==> src/rtl/pulse_seq_ctrl_if.sv <==
// Control and detector-side signals of the pulse sequence controller.
// The master side drives run parameters and detector feedback; the slave is the controller.
interface pulse_seq_ctrl_if #(
    parameter int unsigned GAP_BITS = 16
) ();
    logic                start;
    logic [7:0]          num_pulses;
    logic [GAP_BITS-1:0] gap;
    logic                z_in;
    logic [1:0]          y_in;
    logic                x_out;
    logic                rd_n;
    logic                busy;
    logic                done;
    logic [7:0]          z_count;
    logic [1:0]          last_state;

    modport master (
        output start, num_pulses, gap, z_in, y_in,
        input  x_out, rd_n, busy, done, z_count, last_state
    );

    modport slave (
        input  start, num_pulses, gap, z_in, y_in,
        output x_out, rd_n, busy, done, z_count, last_state
    );
endinterface

==> src/rtl/pulse_seq_ctrl.sv <==
// Sequences clear/pulse/gap stimulus for the two-bit pulse-mode sequence detector,
// counts synchronized z rising edges and captures detector state after each pulse.
module pulse_seq_ctrl #(
    parameter int unsigned PULSE_W  = 5,
    parameter int unsigned CLR_CYC  = 5,
    parameter int unsigned GAP_BITS = 16
) (
    input  logic             clk,
    input  logic             rst,
    pulse_seq_ctrl_if.slave  bus
);
    localparam int unsigned PW_BITS  = $clog2(PULSE_W + 1);
    localparam int unsigned CLR_BITS = $clog2(CLR_CYC + 1);
    localparam int unsigned FIX_BITS = (PW_BITS > CLR_BITS) ? PW_BITS : CLR_BITS;
    localparam int unsigned CNT_W    = (GAP_BITS > FIX_BITS) ? GAP_BITS : FIX_BITS;

    typedef enum logic [2:0] {
        S_IDLE,
        S_CLEAR,
        S_HIGH,
        S_GAP,
        S_DONE
    } state_t;

    state_t              state_q, state_d;
    logic [CNT_W-1:0]    cnt_q, cnt_d;
    logic [7:0]          pulse_q, pulse_d;
    logic [7:0]          num_q, num_d;
    logic [GAP_BITS-1:0] gap_q, gap_d;
    logic [1:0]          last_state_q, last_state_d;
    logic [7:0]          z_count_q, z_count_d;
    logic                z_meta_q, z_meta_d;
    logic                z_s_q, z_s_d;
    logic                z_dly_q, z_dly_d;
    logic                x_out_q, x_out_d;
    logic                rd_n_q, rd_n_d;
    logic                busy_q, busy_d;
    logic                done_q, done_d;
    logic                z_rise;

    // Next-state, counters and registered output decode
    always_comb begin
        state_d      = state_q;
        cnt_d        = cnt_q;
        pulse_d      = pulse_q;
        num_d        = num_q;
        gap_d        = gap_q;
        last_state_d = last_state_q;
        z_count_d    = z_count_q;
        z_meta_d     = bus.z_in;
        z_s_d        = z_meta_q;
        z_dly_d      = z_s_q;
        z_rise       = z_s_q & ~z_dly_q;

        if (z_rise && (state_q == S_HIGH || state_q == S_GAP) && z_count_q != 8'hFF) begin
            z_count_d = z_count_q + 8'd1;
        end

        case (state_q)
            S_IDLE: begin
                if (bus.start) begin
                    state_d   = S_CLEAR;
                    num_d     = bus.num_pulses;
                    gap_d     = (bus.gap == '0) ? GAP_BITS'(1) : bus.gap;
                    z_count_d = '0;
                    pulse_d   = '0;
                    cnt_d     = '0;
                end
            end
            S_CLEAR: begin
                if (cnt_q == CNT_W'(CLR_CYC - 1)) begin
                    cnt_d   = '0;
                    state_d = (num_q == 8'd0) ? S_DONE : S_HIGH;
                end else begin
                    cnt_d = cnt_q + CNT_W'(1);
                end
            end
            S_HIGH: begin
                if (cnt_q == CNT_W'(PULSE_W - 1)) begin
                    cnt_d   = '0;
                    state_d = S_GAP;
                end else begin
                    cnt_d = cnt_q + CNT_W'(1);
                end
            end
            S_GAP: begin
                if (cnt_q == CNT_W'(gap_q) - CNT_W'(1)) begin
                    cnt_d        = '0;
                    last_state_d = bus.y_in;
                    pulse_d      = pulse_q + 8'd1;
                    state_d      = (pulse_q + 8'd1 == num_q) ? S_DONE : S_HIGH;
                end else begin
                    cnt_d = cnt_q + CNT_W'(1);
                end
            end
            S_DONE:  state_d = S_IDLE;
            default: state_d = S_IDLE;
        endcase

        x_out_d = (state_d == S_HIGH);
        rd_n_d  = (state_d == S_HIGH) || (state_d == S_GAP) || (state_d == S_DONE);
        busy_d  = (state_d == S_CLEAR) || (state_d == S_HIGH) || (state_d == S_GAP);
        done_d  = (state_d == S_DONE);
    end

    always_ff @(posedge clk) begin
        if (rst) begin
            state_q      <= S_IDLE;
            cnt_q        <= '0;
            pulse_q      <= '0;
            num_q        <= '0;
            gap_q        <= '0;
            last_state_q <= '0;
            z_count_q    <= '0;
            z_meta_q     <= 1'b0;
            z_s_q        <= 1'b0;
            z_dly_q      <= 1'b0;
            x_out_q      <= 1'b0;
            rd_n_q       <= 1'b0;
            busy_q       <= 1'b0;
            done_q       <= 1'b0;
        end else begin
            state_q      <= state_d;
            cnt_q        <= cnt_d;
            pulse_q      <= pulse_d;
            num_q        <= num_d;
            gap_q        <= gap_d;
            last_state_q <= last_state_d;
            z_count_q    <= z_count_d;
            z_meta_q     <= z_meta_d;
            z_s_q        <= z_s_d;
            z_dly_q      <= z_dly_d;
            x_out_q      <= x_out_d;
            rd_n_q       <= rd_n_d;
            busy_q       <= busy_d;
            done_q       <= done_d;
        end
    end

    assign bus.x_out      = x_out_q;
    assign bus.rd_n       = rd_n_q;
    assign bus.busy       = busy_q;
    assign bus.done       = done_q;
    assign bus.z_count    = z_count_q;
    assign bus.last_state = last_state_q;
endmodule
==> src/flat_wrapper.sv <==
// flat-port wrapper written by rule: the top's interface ports become plain ports
module pulse_seq_ctrl_flat 
#(
    parameter int unsigned PULSE_W  = 5,
    parameter int unsigned CLR_CYC  = 5,
    parameter int unsigned GAP_BITS = 16
)
  (clk, rst, bus_start, bus_num_pulses, bus_gap, bus_z_in, bus_y_in, bus_x_out, bus_rd_n, bus_busy, bus_done, bus_z_count, bus_last_state);
  pulse_seq_ctrl_if #(.GAP_BITS(GAP_BITS)) bus_i ();
  input  logic clk;
  input  logic rst;
  input wire logic [$bits(bus_i.start)-1:0] bus_start;
  input wire logic [$bits(bus_i.num_pulses)-1:0] bus_num_pulses;
  input wire logic [$bits(bus_i.gap)-1:0] bus_gap;
  input wire logic [$bits(bus_i.z_in)-1:0] bus_z_in;
  input wire logic [$bits(bus_i.y_in)-1:0] bus_y_in;
  output wire logic [$bits(bus_i.x_out)-1:0] bus_x_out;
  output wire logic [$bits(bus_i.rd_n)-1:0] bus_rd_n;
  output wire logic [$bits(bus_i.busy)-1:0] bus_busy;
  output wire logic [$bits(bus_i.done)-1:0] bus_done;
  output wire logic [$bits(bus_i.z_count)-1:0] bus_z_count;
  output wire logic [$bits(bus_i.last_state)-1:0] bus_last_state;
  assign bus_i.start = bus_start;
  assign bus_i.num_pulses = bus_num_pulses;
  assign bus_i.gap = bus_gap;
  assign bus_i.z_in = bus_z_in;
  assign bus_i.y_in = bus_y_in;
  assign bus_x_out = bus_i.x_out;
  assign bus_rd_n = bus_i.rd_n;
  assign bus_busy = bus_i.busy;
  assign bus_done = bus_i.done;
  assign bus_z_count = bus_i.z_count;
  assign bus_last_state = bus_i.last_state;
  pulse_seq_ctrl #(.PULSE_W(PULSE_W), .CLR_CYC(CLR_CYC), .GAP_BITS(GAP_BITS)) u_core (.clk(clk), .rst(rst), .bus(bus_i));
endmodule
==> config.mk <==
export PLATFORM = asap7
export DESIGN_NAME = pulse_seq_ctrl_flat
export DESIGN_NICKNAME = d
export VERILOG_FILES = /design/src/rtl/pulse_seq_ctrl_if.sv /design/src/rtl/pulse_seq_ctrl.sv /design/src/flat_wrapper.sv
export SDC_FILE = /design/constraint.sdc
export NUM_CORES = 1
export LEC_CHECK = 0
export BUFFER_PORTS_ARGS = -buffer_cell BUFx2_ASAP7_75t_R
export CAP_MARGIN = 10
export CORE_ASPECT_RATIO = 0.8
export CORE_MARGIN = 1
export CORE_UTILIZATION = 40
export CORNER = BC
export DETAILED_ROUTE_END_ITERATION = 16
export PLACE_DENSITY = 0.56
export SYNTH_ARGS = -nofsm -noshare
export SYNTH_HDL_FRONTEND = slang
export SYNTH_SLANG_ARGS = --single-unit
==> constraint.sdc <==
# times in ps, capacitances in fF
create_clock -name clk -period 345 [get_ports clk]
set_input_delay 69 -clock clk [delete_from_list [all_inputs] [get_ports clk]]
set_output_delay 69 -clock clk [all_outputs]
set_load 1 [all_outputs]
==> results.yml <==
place:
  place_hpwl_um: 931
  dp_slack_ps: 58.6
  placed_cells: 560
  portBuffers: 43
  gp_congestion: 0.588
sta:
  post-route-period-util_pct: 82.1
  finalMaxSlewViolations: 0
  hold_viol: 0
  slew_headroom_pct: 63.2
  rsz0062_at_grt: "false"
  skew_ps: 3.28
  setup_ws_ps: 61.8
  setup_viol: 0
  fmax_mhz: 3530
  tightest_slew_ps: 118
  fin_tns_setup_ps: 0
  finalCriticalPeriod_ps: 283
detailed_routing:
  wl_um: 1250
  drt_iter0_markers: 101
  dr.pass1.iters: 3
  drcViolationCount: 0
  via_per_inst: 7.47
  ant_nets: 0
  num_vias: 4302
  wl_per_cell_um: 2.17
power_and_ir_drop:
  vdd.ir_drop.worst_mv: 3.28
  p_comb_share_pct: 18.3
  p_clk_share_pct: 36.5
  netSwitchingFraction_pct: 27.7
  p_leak_nw: 43.6
  p_seq_share_pct: 45.2
  switchingPower_mw: 0.197
  p_int_mw: 0.516
  power_density_nw_per_um2: 10800
floorplan:
  die_area_um2: 204
  rows: 40
  initial_utilization_pct: 40.7
  boundaryPins: 44
  die_h_um: 13.0
  core_area_um2: 148
  die_x_um: 15.7
clock_tree:
  cts_sinks: 67
  clk_latency_ps: 48
  cts.hold.buffers_added: 0
  numCtsBuffers: 9
  cts_buffer_depth: 2
  cts_setup_buffers: 0
  cts_resized: 0
  clk_pin_slew_ps: 18
  htree_levels: 3
  cts-root-buf: "BUFx4"
  cts_tree: "done"
critical_path:
  path_max_fanout: 12
  path_class: "flip-flop to flip-flop"
  worst_setup_path_start_kind: "flip-flop"
  critical-path-slowest-cell: "DFFHQNx1"
  r2r_cells: 7
  rrSetupSlack_ps: 62
  cp_data_arrival_time_ps: 330
  cpMostUsedCell: "AND5x1"
  cpPeakStageDelay_ps: 53
  r2r_start: "u_core.gap_q[3]$_SDFFE_PP0P_"
  path_cells: "AND5x1 -> AND5x1 -> XNOR2x2 -> OR4x1 -> OR2x2 -> OA211x2 -> OA31x2"
  crit_family: "simple AND/OR/NAND/NOR gates"
  critPathBufInv: 0
  cp-end-kind: "flip-flop"
  worst_ep_required_time_ps: 391
  r2r_end: "u_core.pulse_q[6]$_SDFFE_PP0P_"
synthesis:
  synth_area_leaders: "DFFHQNx1 33%, OA211x2 9.7%, XNOR2x2 6.1%"
  synth_simple_gate_area_share_pct: 26.5
  synth_cells: 459
  synth.largest_area_cell: "DFFHQNx1"
  syn-num-nets: 489
  ys.warnings.count: 1
  synth_seq_cells: 67
  syn_area_per_cell_um2: 0.131
  synthMostInstantiatedCell: "DFFHQNx1"
  syn_area_um2: 60.1
  synthXorXnorAreaFrac_pct: 11.6
  synthArstFlopShare_pct: 0
  yosysUniqueCellTypes: 35
  yosysTopAreaCellShare_pct: 32.5
  synth-compound-area-share_pct: 22.2
  seq_area_frac_synth_pct: 32.5
  synth_common_cells: "67 x DFFHQNx1, 50 x OA211x2, 42 x INVx1"
  dominantRegCellSynth: "DFFHQNx1"
  synth_comb_area_leader: "simple AND/OR/NAND/NOR gates"
  synthAdderAreaFrac_pct: 0
cells_and_area:
  num-fill-cells: 728
  instances_no_fill: 576
  n_antenna_cell: 0
  multi_input_area_um2: 36.2
  fin_nets: 521
  layout-drive-gt1-share_pct: 44.2
  syn_to_final_growth_pct: 9.76
  seq_area_um2: 19.5
grt:
  grt_pass1_wl_um: 1980
  gr-total-overflow: 0
  grt_pass1_vias: 3833
  grt_max_degree: 25
  grt_usage_pct: 7.58
run:
  cap_violations: 0
min_path:
  holdPathEnd: "u_core.z_meta_q$_SDFF_PP0_"
  hp-class: "input pin to flip-flop"
  hold_start: "bus_z_in"
  hold_depth: 2
status:
  status: "complete, no violations"
[worst max-delay path by stage]
stage | start | endpoint | slack [ps] | cells after the start
finish | u_core.gap_q[3]$_SDFFE_PP0P_ | u_core.pulse_q[6]$_SDFFE_PP0P_ | 62 | 7
global route | u_core.gap_q[3]$_SDFFE_PP0P_ | u_core.pulse_q[6]$_SDFFE_PP0P_ | 56 | 7
CTS | u_core.gap_q[3]$_SDFFE_PP0P_ | u_core.pulse_q[1]$_SDFFE_PP0P_ | 64 | 7
detailed placement | u_core.gap_q[3]$_SDFFE_PP0P_ | u_core.pulse_q[6]$_SDFFE_PP0P_ | 59 | 7
global placement | u_core.gap_q[3]$_SDFFE_PP0P_ | u_core.pulse_q[6]$_SDFFE_PP0P_ | 62 | 7
floorplan | u_core.gap_q[1]$_SDFFE_PP0P_ | u_core.pulse_q[6]$_SDFFE_PP0P_ | 68 | 8
[flip-flops by register name, indices dropped and copies added (netlist names), 2 cells and up]
signal,cells
u_core.num_q,8
u_core.state_q,3
u_core.bus.z_count,8
u_core.cnt_q,16
u_core.gap_q,16
u_core.pulse_q,8
u_core.bus.last_state,2
[cell usage in the layout, fill, tap and decap left out, drive strengths merged]
cell    synthesis  routed
INV            43      46
AO221           1       1
AO32            5       5
NOR2           11      11
OA31            4       4
XOR2           17      17
AND4           20      20
OAI21          13      13
BUF            30      64
AO21           13      13
OR3            16      16
DFFHQN         67      67
AOI21           4       4
NAND2          29      29
OR2            18      18
AND2           22      22
AND3           16      16
AND5            4       4
XNOR2          26      26
AO211           2       2
OA221           1       1
OR4            16      16
AOI211          4       4
OR5             7       7
NAND3           6       6
NOR3            1       1
OA21           12      12
OAI22           1       1
OA211          50      50
[cell type report]
type                            instances  share of cell area [%]
Timing Repair Buffer                   51                    5.90
Sequential cell                        67                    29.6
Clock inverter                          3                   0.442
Multi-Input combinational cell        319                    54.9
Clock buffer                           13                    2.76
Tap cell                               80                    3.54
Inverter                               43                    2.87
[cells by family (layout without fill, tap and decap cells)]
kind of cell              after synthesis  after routing
and+or+nand+nor                       166            166
AOI/OAI and AO/OA                     110            110
buffers and inverters                  73            110
DFF                                    67             67
xor gates and xnor gates               43             43
[worst reg2reg max path, delay by kind of cell, from the launching register on]
family,cells,stage delay [ps]
AO/OA/AOI/OAI,2,49
XOR/XNOR,1,32
flip-flops,1,53
AND/OR/NAND/NOR,4,149
[per-layer routing]
metal	wire length (um)	track usage, %
M7	0	0
M6	0	0
M5	18	1.42
M4	96	2.50
M3	535	13.0
M2	598	20.3
[power groups by stage]
stage               clock network, mW  logic [mW]  registers [mW]
floorplan                           0       0.118           0.327
global placement                    0       0.130           0.333
detailed placement                  0       0.130           0.333
CTS                             0.263       0.130           0.322
global route                    0.271       0.136           0.323
finish                          0.261       0.130           0.322
[stage by stage]
| stage | hold slack [ps] | power (mW) | cell area (um2) | utilization [%] |
|---|---|---|---|---|
| 2_1_floorplan | 32.7 | 0.445 | 60.1 | - |
| 3_3_place_gp | 33.8 | 0.463 | 63.8 | 43.3 |
| 3_5_place_dp | 33.1 | 0.463 | 63.8 | 43.3 |
| 4_1_cts | 30.7 | 0.715 | 65.9 | 44.7 |
| 5_1_grt | 28.9 | 0.731 | 65.9 | 44.7 |
| 6_report | 32.1 | 0.713 | 65.9 | 44.7 |
(Power assumes the default switching activity.)
